[src/rtl/dma_pkg.sv]
// Shared definitions for the DMA read path: FSM states, AXI encodings and
// the 4 KB page size that no AXI burst may cross.
package dma_pkg;

    typedef enum logic [1:0] {
        IDLE,
        ADDR,
        DATA,
        STATUS
    } dma_state_e;

    localparam logic [1:0] AXI_BURST_INCR       = 2'b01;
    localparam logic [1:0] AXI_RESP_OKAY        = 2'b00;
    localparam logic [3:0] AXI_CACHE_MODIFIABLE = 4'b0011;
    localparam logic [2:0] AXI_PROT_DEFAULT     = 3'b000;
    localparam int unsigned PAGE_BYTES          = 4096;

endpackage

[src/rtl/dma_skid_buffer.sv]
// Two-entry valid/ready buffer. Both s_ready and m_valid come straight from
// registers, so the downstream ready never reaches the upstream ready.
module dma_skid_buffer #(
    parameter int WIDTH = 65
) (
    input  logic             clk,
    input  logic             rst_n,
    input  logic             s_valid,
    output logic             s_ready,
    input  logic [WIDTH-1:0] s_data,
    output logic             m_valid,
    input  logic             m_ready,
    output logic [WIDTH-1:0] m_data,
    output logic             empty
);

    logic [WIDTH-1:0] head_q;
    logic [WIDTH-1:0] tail_q;
    logic [1:0]       count_q;
    logic             push;
    logic             pop;

    assign s_ready = (count_q != 2'd2);
    assign m_valid = (count_q != 2'd0);
    assign m_data  = head_q;
    assign empty   = (count_q == 2'd0);
    assign push    = s_valid && s_ready;
    assign pop     = m_valid && m_ready;

    // head_q is always the oldest entry; tail_q only holds data when full
    always_ff @(posedge clk or negedge rst_n) begin
        if (!rst_n) begin
            head_q  <= '0;
            tail_q  <= '0;
            count_q <= 2'd0;
        end else begin
            case ({push, pop})
                2'b10: begin
                    if (count_q == 2'd0) begin
                        head_q <= s_data;
                    end else begin
                        tail_q <= s_data;
                    end
                    count_q <= count_q + 2'd1;
                end
                2'b01: begin
                    head_q  <= tail_q;
                    count_q <= count_q - 2'd1;
                end
                2'b11: begin
                    if (count_q == 2'd1) begin
                        head_q <= s_data;
                    end else begin
                        head_q <= tail_q;
                        tail_q <= s_data;
                    end
                end
                default: ;
            endcase
        end
    end

endmodule

[src/rtl/mm2s_burst_reader.sv]
// Memory-to-stream reader: splits a command into 4 KB-safe AXI INCR bursts,
// one outstanding at a time, and forwards R beats to an AXI-Stream output.
module mm2s_burst_reader
    import dma_pkg::*;
#(
    parameter int DATA_WIDTH = 64,
    parameter int ADDR_WIDTH = 32,
    parameter int MAX_BURST  = 16,
    parameter int LEN_WIDTH  = 16
) (
    input  logic                  m_axi_aclk,
    input  logic                  m_axi_aresetn,
    input  logic                  cmd_valid,
    output logic                  cmd_ready,
    input  logic [ADDR_WIDTH-1:0] cmd_addr,
    input  logic [LEN_WIDTH-1:0]  cmd_len,
    output logic [ADDR_WIDTH-1:0] m_mm2s_axi_araddr,
    output logic [7:0]            m_mm2s_axi_arlen,
    output logic                  m_mm2s_axi_arvalid,
    input  logic                  m_mm2s_axi_arready,
    output logic [2:0]            m_mm2s_axi_arsize,
    output logic [1:0]            m_mm2s_axi_arburst,
    output logic [3:0]            m_mm2s_axi_arcache,
    output logic [2:0]            m_mm2s_axi_arprot,
    input  logic [DATA_WIDTH-1:0] m_mm2s_axi_rdata,
    input  logic [1:0]            m_mm2s_axi_rresp,
    input  logic                  m_mm2s_axi_rlast,
    input  logic                  m_mm2s_axi_rvalid,
    output logic                  m_mm2s_axi_rready,
    output logic [DATA_WIDTH-1:0] m_axis_tdata,
    output logic                  m_axis_tvalid,
    output logic                  m_axis_tlast,
    input  logic                  m_axis_tready,
    output logic                  sts_valid,
    output logic                  sts_error,
    input  logic                  sts_ready
);

    localparam int BEAT_BYTES = DATA_WIDTH / 8;
    localparam int BEAT_SHIFT = $clog2(BEAT_BYTES);
    localparam logic [ADDR_WIDTH-1:0] BEAT_MASK = ADDR_WIDTH'(BEAT_BYTES - 1);

    dma_state_e            state_q;
    dma_state_e            state_d;
    logic                  rst_done_q;
    logic [ADDR_WIDTH-1:0] addr_q;
    logic [LEN_WIDTH-1:0]  remaining_q;
    logic [8:0]            burst_beats_q;
    logic [8:0]            beat_cnt_q;
    logic                  err_q;
    logic                  drain_q;
    logic [ADDR_WIDTH-1:0] araddr_q;
    logic [7:0]            arlen_q;

    logic                  cmd_fire;
    logic                  ar_fire;
    logic                  beat_fire;
    logic                  last_of_burst;
    logic                  burst_end;
    logic                  final_beat;
    logic [ADDR_WIDTH-1:0] cmd_addr_aligned;
    logic [ADDR_WIDTH-1:0] addr_next;
    logic [LEN_WIDTH-1:0]  remaining_next;
    logic [ADDR_WIDTH-1:0] plan_addr;
    logic [LEN_WIDTH-1:0]  plan_rem;
    logic [12:0]           page_room;
    logic [8:0]            plan_beats;

    logic                  skid_s_ready;
    logic                  skid_m_valid;
    logic [DATA_WIDTH:0]   skid_m_data;
    logic                  skid_empty;

    assign cmd_fire         = cmd_valid && cmd_ready;
    assign ar_fire          = m_mm2s_axi_arvalid && m_mm2s_axi_arready;
    assign beat_fire        = m_mm2s_axi_rvalid && m_mm2s_axi_rready;
    assign last_of_burst    = (beat_cnt_q == (burst_beats_q - 9'd1));
    assign burst_end        = beat_fire && last_of_burst;
    assign cmd_addr_aligned = cmd_addr & ~BEAT_MASK;
    assign addr_next        = addr_q + (ADDR_WIDTH'(burst_beats_q) << BEAT_SHIFT);
    assign remaining_next   = remaining_q - LEN_WIDTH'(burst_beats_q);
    assign final_beat       = last_of_burst && (remaining_next == '0);

    // Bursts are sized either from a fresh command or from the post-burst position
    assign plan_addr = (state_q == IDLE) ? cmd_addr_aligned : addr_next;
    assign plan_rem  = (state_q == IDLE) ? cmd_len : remaining_next;
    assign page_room = (13'(PAGE_BYTES) - {1'b0, plan_addr[11:0]}) >> BEAT_SHIFT;

    always_comb begin
        plan_beats = 9'(MAX_BURST);
        if (page_room < 13'(plan_beats)) begin
            plan_beats = 9'(page_room);
        end
        if (32'(plan_rem) < 32'(plan_beats)) begin
            plan_beats = 9'(plan_rem);
        end
    end

    always_ff @(posedge m_axi_aclk or negedge m_axi_aresetn) begin
        if (!m_axi_aresetn) begin
            state_q    <= IDLE;
            rst_done_q <= 1'b0;
        end else begin
            state_q    <= state_d;
            rst_done_q <= 1'b1;
        end
    end

    always_comb begin
        state_d = state_q;
        case (state_q)
            IDLE: begin
                if (cmd_fire) begin
                    state_d = (cmd_len == '0) ? STATUS : ADDR;
                end
            end
            ADDR: begin
                if (ar_fire) begin
                    state_d = DATA;
                end
            end
            DATA: begin
                if (burst_end && (remaining_next != '0)) begin
                    state_d = ADDR;
                end else if (drain_q && skid_empty) begin
                    state_d = STATUS;
                end
            end
            STATUS: begin
                if (sts_ready) begin
                    state_d = IDLE;
                end
            end
            default: state_d = IDLE;
        endcase
    end

    // drain_q stops further R acceptance once the command's last beat is in the buffer
    always_comb begin
        cmd_ready          = (state_q == IDLE) && rst_done_q;
        m_mm2s_axi_arvalid = (state_q == ADDR);
        m_mm2s_axi_rready  = (state_q == DATA) && !drain_q && skid_s_ready;
        sts_valid          = (state_q == STATUS);
        sts_error          = (state_q == STATUS) && err_q;
    end

    always_ff @(posedge m_axi_aclk or negedge m_axi_aresetn) begin
        if (!m_axi_aresetn) begin
            addr_q        <= '0;
            remaining_q   <= '0;
            burst_beats_q <= '0;
            beat_cnt_q    <= '0;
            err_q         <= 1'b0;
            drain_q       <= 1'b0;
            araddr_q      <= '0;
            arlen_q       <= '0;
        end else begin
            if (cmd_fire) begin
                addr_q      <= cmd_addr_aligned;
                remaining_q <= cmd_len;
                err_q       <= 1'b0;
                drain_q     <= 1'b0;
                beat_cnt_q  <= '0;
                if (cmd_len != '0) begin
                    burst_beats_q <= plan_beats;
                    araddr_q      <= plan_addr;
                    arlen_q       <= 8'(plan_beats - 9'd1);
                end
            end
            if (beat_fire) begin
                if (m_mm2s_axi_rresp != AXI_RESP_OKAY) begin
                    err_q <= 1'b1;
                end
                // Our own beat count closes the burst; rlast is only cross-checked
                if (last_of_burst) begin
                    if (!m_mm2s_axi_rlast) begin
                        err_q <= 1'b1;
                    end
                    beat_cnt_q  <= '0;
                    addr_q      <= addr_next;
                    remaining_q <= remaining_next;
                    if (remaining_next != '0) begin
                        burst_beats_q <= plan_beats;
                        araddr_q      <= plan_addr;
                        arlen_q       <= 8'(plan_beats - 9'd1);
                    end else begin
                        drain_q <= 1'b1;
                    end
                end else begin
                    if (m_mm2s_axi_rlast) begin
                        err_q <= 1'b1;
                    end
                    beat_cnt_q <= beat_cnt_q + 9'd1;
                end
            end
        end
    end

    assign m_mm2s_axi_araddr  = araddr_q;
    assign m_mm2s_axi_arlen   = arlen_q;
    assign m_mm2s_axi_arsize  = 3'(BEAT_SHIFT);
    assign m_mm2s_axi_arburst = AXI_BURST_INCR;
    assign m_mm2s_axi_arcache = AXI_CACHE_MODIFIABLE;
    assign m_mm2s_axi_arprot  = AXI_PROT_DEFAULT;

    dma_skid_buffer #(
        .WIDTH (DATA_WIDTH + 1)
    ) u_skid (
        .clk     (m_axi_aclk),
        .rst_n   (m_axi_aresetn),
        .s_valid (beat_fire),
        .s_ready (skid_s_ready),
        .s_data  ({final_beat, m_mm2s_axi_rdata}),
        .m_valid (skid_m_valid),
        .m_ready (m_axis_tready),
        .m_data  (skid_m_data),
        .empty   (skid_empty)
    );

    assign m_axis_tvalid = skid_m_valid;
    assign m_axis_tdata  = skid_m_data[DATA_WIDTH-1:0];
    assign m_axis_tlast  = skid_m_valid && skid_m_data[DATA_WIDTH];

endmodule

[config.mk]
export PLATFORM = ihp-sg13g2
export DESIGN_NAME = mm2s_burst_reader
export DESIGN_NICKNAME = d
export VERILOG_FILES = /design/src/rtl/dma_pkg.sv /design/src/rtl/dma_skid_buffer.sv /design/src/rtl/mm2s_burst_reader.sv
export SDC_FILE = /design/constraint.sdc
export NUM_CORES = 1
export LEC_CHECK = 0
export BUFFER_PORTS_ARGS = -buffer_cell sg13g2_buf_1
export CORE_UTILIZATION = 58
export DETAILED_ROUTE_END_ITERATION = 10
export PLACE_DENSITY_LB_ADDON = 0.15
export SLEW_MARGIN = 20
export SYNTH_ARGS = -nofsm -noshare
export SYNTH_HDL_FRONTEND = slang
export SYNTH_SLANG_ARGS = --single-unit
[constraint.sdc]
create_clock -name m_axi_aclk -period 2.5 [get_ports m_axi_aclk]
set_input_delay 0.75 -clock m_axi_aclk [delete_from_list [all_inputs] [get_ports m_axi_aclk]]
set_output_delay 0.75 -clock m_axi_aclk [all_outputs]
set_load 0.02 [all_outputs]
==> out/summary.json, run 1 <==
{
  "synthesis": {
    "mappedNetlistArea_um2": 25600,
    "synth-main-ff-cell": "sg13g2_dfrbpq_1",
    "synth.cells.most_frequent": "243 x sg13g2_dfrbpq_1, 203 x sg13g2_a21oi_1, 174 x sg13g2_buf_1",
    "synth_warn": 1,
    "syn_inst": 1655,
    "post-synth-top-area-fraction_pct": 46.5,
    "synth_cell_type_count": 39,
    "syn-mean-instance-area_um2": 15.5,
    "synth_area_leader_cell": "sg13g2_dfrbpq_1",
    "synth_most_common_cell": "sg13g2_dfrbpq_1",
    "synth_seq_cells": 243,
    "synth.yosys.seq_area_share_pct": 46.5,
    "synthTopCellsByArea": "sg13g2_dfrbpq_1 47%, sg13g2_mux2_1 7.3%, sg13g2_a21oi_1 7.2%"
  },
  "worst_setup_path": {
    "kind_of_launch_point_of_the_worst_setup_path": "flop",
    "timing.critical_path.required_ps": 2650,
    "worstSetupEndpointType": "flop",
    "crit_fanout": 8,
    "path_class": "reg -> reg",
    "arrival_ps": 2490
  },
  "power_and_ir_drop": {
    "power.ir.vdd_worst_mv": 10.5,
    "power.density_cell_area_nw_per_um2": 441,
    "power.static_leakage_nw": 1080,
    "total_power_w": 0.0130
  },
  "floorplan": {
    "initial_utilization_pct": 58.7,
    "design.core.area_um2": 43600,
    "pin_count": 245,
    "die_height_um": 245,
    "die-area_um2": 60000,
    "dieWidth_um": 245,
    "well_tap_count": 0,
    "std_cell_rows": 55
  },
  "cells_and_area": {
    "fillers": 2095,
    "multiInputGateArea_um2": 11600,
    "drive_gt1_share_pct": 5.87,
    "stdcell_count": 1960,
    "final_core_util_pct": 67.3,
    "area.growth.synth_to_final_pct": 14.8,
    "diodes": 0,
    "register_area_um2": 11900,
    "final_nets": 2082
  },
  "detailed_routing": {
    "detail_route.iter0.violations": 960,
    "wirelength_mm": 55.8,
    "drt.antenna.violating_nets": 0,
    "drc_errors": 0,
    "wire_per_inst_um": 28.5,
    "drt-pass1-iter-count": 5,
    "post_drt_via_cell_ratio": 6.42,
    "vias": 12600
  },
  "sta": {
    "number_of_hold_slack_violations_in_the_final_timing_report": 0,
    "fanout_violations": 0,
    "timing_max_transition_violations_final": 0,
    "tightestPinTransition_ps": 379,
    "hold_slack_ps": 286,
    "finalSetupViolations": 0,
    "max_slew_margin_pct": 84.9,
    "totalNegativeSetupSlack_ps": 0,
    "rsz0062_at_grt": "no",
    "period_minus_slack_ps": 2330,
    "max_freq_ghz": 0.428,
    "final.setup_skew_ps": 13.5,
    "timing.final.crit_share_pct": 93.4
  },
  "placed_design": {
    "place.detailed.hpwl_mm": 44.0,
    "buffer_ports.inserted": 229,
    "placedCellCount": 1904,
    "gp_congestion": 0.560
  },
  "clocking": {
    "cts.path.max_buffers": 3,
    "cts-buffers-inserted": 40,
    "ctsHoldBuffers": 0,
    "clk_root_buffer_cell": "sg13g2_buf_8",
    "clk_pin_slew_worst_paths_ps": 20,
    "clock_sinks": 243,
    "htreeDepth": 3,
    "worst_skew_pair.late_latency_ps": 300,
    "cts_tree": "done"
  },
  "flow_run": {
    "max_cap_viol_count": 0
  },
  "grt": {
    "vias_in_the_first_global_route": 12500,
    "grt_pass1_wl_mm": 86.8,
    "grt_antenna_before_repair": 0,
    "grt.total_usage_pct": 12.1,
    "globalRoute.totalOverflow": 0,
    "grt_start_max_net_pins": 9
  },
  "outcome": {
    "outcome": "completed"
  },
  "min_path": {
    "hp-class": "reg -> reg"
  }
}
worst max-delay path: stages, from the launching register on:
cell and delay, ps:
sg13g2_dfrbpq_1 220, sg13g2_nand2b_2 150, sg13g2_a221oi_1 140, sg13g2_buf_1 150, sg13g2_o21ai_1 90, sg13g2_o21ai_1 200, sg13g2_mux2_1 210, sg13g2_nor3_1 110
sg13g2_and4_2 250, sg13g2_nand3_1 130, sg13g2_buf_1 100, sg13g2_a21oi_2 160, sg13g2_buf_4 170, sg13g2_nand2_1 60, sg13g2_o21ai_1 50
layout make-up:
type                    instances  share of cell area [%]
multi-input cells            1137                    39.6
clock buffers                  42                    5.82
inverters                      64                    1.19
repair buffers                461                    12.5
tie cells                      13                   0.321
flip-flops and latches        243                    40.5
flip-flops by register name, summed over array words and instances, names as in the netlist:
name,cells
m_mm2s_axi_arlen,8
u_skid.m_data,65
u_skid.tail_q,65
err_q,1
beat_cnt_q,9
addr_q,32
remaining_q,16
m_mm2s_axi_araddr,32
burst_beats_q,9
drain_q,1
state_q,2
rst_done_q,1
u_skid.count_q,2
power by group:
| part | switching [W] | internal (W) |
|---|---|---|
| logic | 0.00144 | 0.00108 |
| registers | 0.000385 | 0.00670 |
| clock network | 0.00116 | 0.00218 |
kinds of logic after synthesis:
| group | synth area share, % |
|---|---|
| multiplexers | 7.31 |
| AND/OR/NAND/NOR | 18.8 |
| AO/OA/AOI/OAI | 15.7 |
| other | 0.0567 |
| XOR/XNOR | 3.46 |
| flip-flops | 46.5 |
| buffers and inverters | 8.13 |
final timing paths:
path / start / to / slack (ps) / depth (start not counted)
setup / recovery: remaining_q[1] / m_mm2s_axi_araddr[27] / 170 / 14
hold / removal: err_q / err_q / 290 / 2
setup reg to reg: remaining_q[1] / m_mm2s_axi_araddr[27] / 170 / 14
hold reg to reg: err_q / err_q / 290 / 2
max in group asynchronous: m_axi_aresetn / u_skid.m_data[0] / 1080 / 4
min in group asynchronous: m_axi_aresetn / m_mm2s_axi_araddr[13] / 920 / 2
cells in the final DEF (no fill, tap or decap), drive strengths merged:
cell type / count
nand4: 11
a21oi: 209
nand3: 38
a22oi: 19
o21ai: 130
and3: 11
or3: 2
buf: 503
or2: 13
nor4: 17
tiehi: 6
or4: 4
inv: 64
nand2b: 33
a221oi: 36
nor2b: 83
nand3b: 4
dfrbpq: 243
a21o: 14
xor2: 20
mux2: 103
and2: 31
tielo: 7
xnor2: 41
and4: 7
nor3: 31
nand2: 121
nor2: 159
metal layers:
metal,global-route usage (%),routed length (um)
Metal5,0,2
Metal4,0.547,2460
Metal3,19.2,25300
Metal2,29.5,28100
repair_timing:
| action | CTS | global route |
|---|---|---|
| endpoints found under the setup margin | 0 | 43 |
| resized for setup | 0 | 15 |
| setup buffers | 0 | 14 |
per-stage QoR:
stage                     setup slack [ps]  cell area (um^2)
after detailed placement              98.2             27500
after CTS                             46.7             29200
after floorplan                        359             25700
final                                  166             29400
after global placement                 170             27500
after global routing                  5.57             29400
No activity file was read; power rests on OpenSTA's default activity.
==> inputs of run 2 (changes only) <==
GPL_TIMING_DRIVEN = 0   (was default)
RECOVER_POWER = 50   (was default)
==> run 2 against run 1 <==
Net effect: combinational power grew 15%; critical endpoint unchanged; maximum frequency shrank 3.7%; critical path depth grew 3; register-to-register slack lost 90 ps; cell count grew 9.1%; total power grew 2.6%; largest cell class unchanged; critical path type unchanged; global-route usage grew 2.2 points.
==> out/summary.json, run 2 (synthesized netlist as in run 1, its figures left out) <==
{
  "outcome": {
    "outcome": "completed"
  },
  "clocking": {
    "clk_root_buffer_cell": "sg13g2_buf_8",
    "cts_tree": "done",
    "ctsHoldBuffers": 0,
    "clk_pin_slew_worst_paths_ps": 30,
    "cts-buffers-inserted": 40,
    "cts.path.max_buffers": 3,
    "htreeDepth": 3,
    "worst_skew_pair.late_latency_ps": 300,
    "clock_sinks": 243
  },
  "placed_design": {
    "buffer_ports.inserted": 229,
    "placedCellCount": 2029,
    "gp_congestion": 0.559,
    "dpl-instance-area_um2": 28300,
    "placement.setup.worst_slack_ps": -692,
    "place.detailed.hpwl_mm": 51.4
  },
  "power_and_ir_drop": {
    "power.static_leakage_nw": 998,
    "power.ir.vdd_worst_mv": 18.5,
    "total_power_w": 0.0133,
    "power.density_cell_area_nw_per_um2": 429
  },
  "grt": {
    "grt_start_max_net_pins": 9,
    "grt_pass1_wl_mm": 100,
    "grt.total_usage_pct": 14.2,
    "grt_antenna_before_repair": 0,
    "globalRoute.totalOverflow": 0,
    "vias_in_the_first_global_route": 13700
  },
  "detailed_routing": {
    "wirelength_mm": 66.5,
    "detail_route.iter0.violations": 1072,
    "drc_errors": 0,
    "wire_per_inst_um": 31.1,
    "drt-pass1-iter-count": 5,
    "drt.antenna.violating_nets": 0,
    "vias": 13900,
    "post_drt_via_cell_ratio": 6.49
  },
  "worst_setup_path": {
    "r2r_worst_path_depth": 17,
    "timing.reg2reg.setup_slack_ps": 70,
    "worstSetupEndpointType": "flop",
    "cp-startpoint": "burst_beats_q[3]",
    "regToRegStartpoint": "burst_beats_q[3]",
    "kind_of_launch_point_of_the_worst_setup_path": "flop",
    "crit_path_end": "m_mm2s_axi_araddr[27]",
    "arrival_ps": 2590,
    "path_class": "reg -> reg",
    "crit_fanout": 8,
    "timing.critical_path.required_ps": 2660,
    "worst_r2r_endpoint": "m_mm2s_axi_araddr[27]"
  },
  "cells_and_area": {
    "mostFrequentLayoutCell": "sg13g2_buf_1",
    "stdcell_count": 2139,
    "final_core_util_pct": 71.1,
    "postLayoutCellArea_um2": 31000,
    "fillers": 2020,
    "drive_gt1_share_pct": 7.67,
    "area.growth.synth_to_final_pct": 21.1,
    "final_cell_mix": "557 x sg13g2_buf_1, 240 x sg13g2_dfrbpq_1, 200 x sg13g2_a21oi_1",
    "diodes": 0,
    "final_nets": 2261
  },
  "floorplan": {
    "initial_utilization_pct": 58.7,
    "well_tap_count": 0,
    "die-area_um2": 60000,
    "std_cell_rows": 55,
    "dieWidth_um": 245,
    "pin_count": 245,
    "design.core.area_um2": 43600,
    "die_height_um": 245
  },
  "sta": {
    "timing_max_transition_violations_final": 0,
    "period_minus_slack_ps": 2430,
    "final.setup_skew_ps": 15.2,
    "max_slew_margin_pct": 86.4,
    "number_of_hold_slack_violations_in_the_final_timing_report": 0,
    "tightestPinTransition_ps": 342,
    "finalSetupViolations": 0,
    "timing.final.crit_share_pct": 97.0,
    "postLayoutSetupSlackWorst_ps": 74.9,
    "max_freq_ghz": 0.412,
    "fanout_violations": 0
  },
  "flow_run": {
    "max_cap_viol_count": 0
  },
  "min_path": {
    "hp-class": "reg -> reg"
  }
}
[run 2: final cells by class]
class | instances | area (um^2) | area share, %
buffer | 203 | 1720 | 5.56
clock buffer | 42 | 1710 | 5.51
inverter | 64 | 354 | 1.14
multi-input combinational | 1137 | 11700 | 37.7
sequential | 243 | 11900 | 38.4
tie | 13 | 94.3 | 0.304
timing repair buffer | 437 | 3510 | 11.3
[run 2: power breakdown]
| group | switching (W) | total, W | internal (W) |
|---|---|---|---|
| logic | 0.00168 | 0.00290 | 0.00121 |
| clock network | 0.00118 | 0.00336 | 0.00218 |
| registers | 0.000337 | 0.00703 | 0.00670 |
[run 2: worst min-delay path by stage]
stage | startpoint | end | slack (ps) | cells past startpoint
3_3_place_gp | m_mm2s_axi_araddr[30] | m_mm2s_axi_araddr[30] | 270 | 2
6_report | m_mm2s_axi_araddr[4] | m_mm2s_axi_araddr[4] | 290 | 2
4_1_cts | err_q | err_q | 290 | 2
5_1_grt | addr_q[0] | addr_q[0] | 300 | 1
2_1_floorplan | err_q | err_q | 260 | 2
3_5_place_dp | m_mm2s_axi_araddr[28] | m_mm2s_axi_araddr[28] | 270 | 2
[run 2: timing repair]
action                                  CTS  global route
pin swaps                                15            28
setup buffers                            37            42
gates cloned                              0             0
resized for setup                        44            59
endpoints found under the setup margin  113           147
[run 2: per-stage QoR]
| step | hold WS (ps) | setup TNS (ps) |
|---|---|---|
| floorplan | 262 | 0 |
| global placement | 271 | -1047750 |
| detailed placement | 275 | -45660 |
| CTS | 291 | 0 |
| global route | 304 | -317 |
| finish | 287 | 0 |
[run 2: worst max-delay path, stage by stage, from the launching register on]
cell	delay (ps)
sg13g2_dfrbpq_2	190
sg13g2_buf_8	80
sg13g2_inv_2	30
sg13g2_buf_4	90
sg13g2_o21ai_1	180
sg13g2_buf_1	140
sg13g2_o21ai_1	100
sg13g2_o21ai_1	150
sg13g2_buf_1	110
sg13g2_mux2_1	160
sg13g2_nor3_2	80
sg13g2_and4_2	210
sg13g2_nand3_1	120
sg13g2_buf_8	120
sg13g2_a21oi_2	130
sg13g2_buf_2	150
sg13g2_buf_2	150
sg13g2_o21ai_1	110
[run 2: routing by layer]
layer	wire length (um)	track usage [%]	vias up
Metal2	32300	35.2	6491
Metal4	5180	1.32	15
Metal1	-	-	6719
Metal3	28900	21.9	647
Metal5	104	0	-
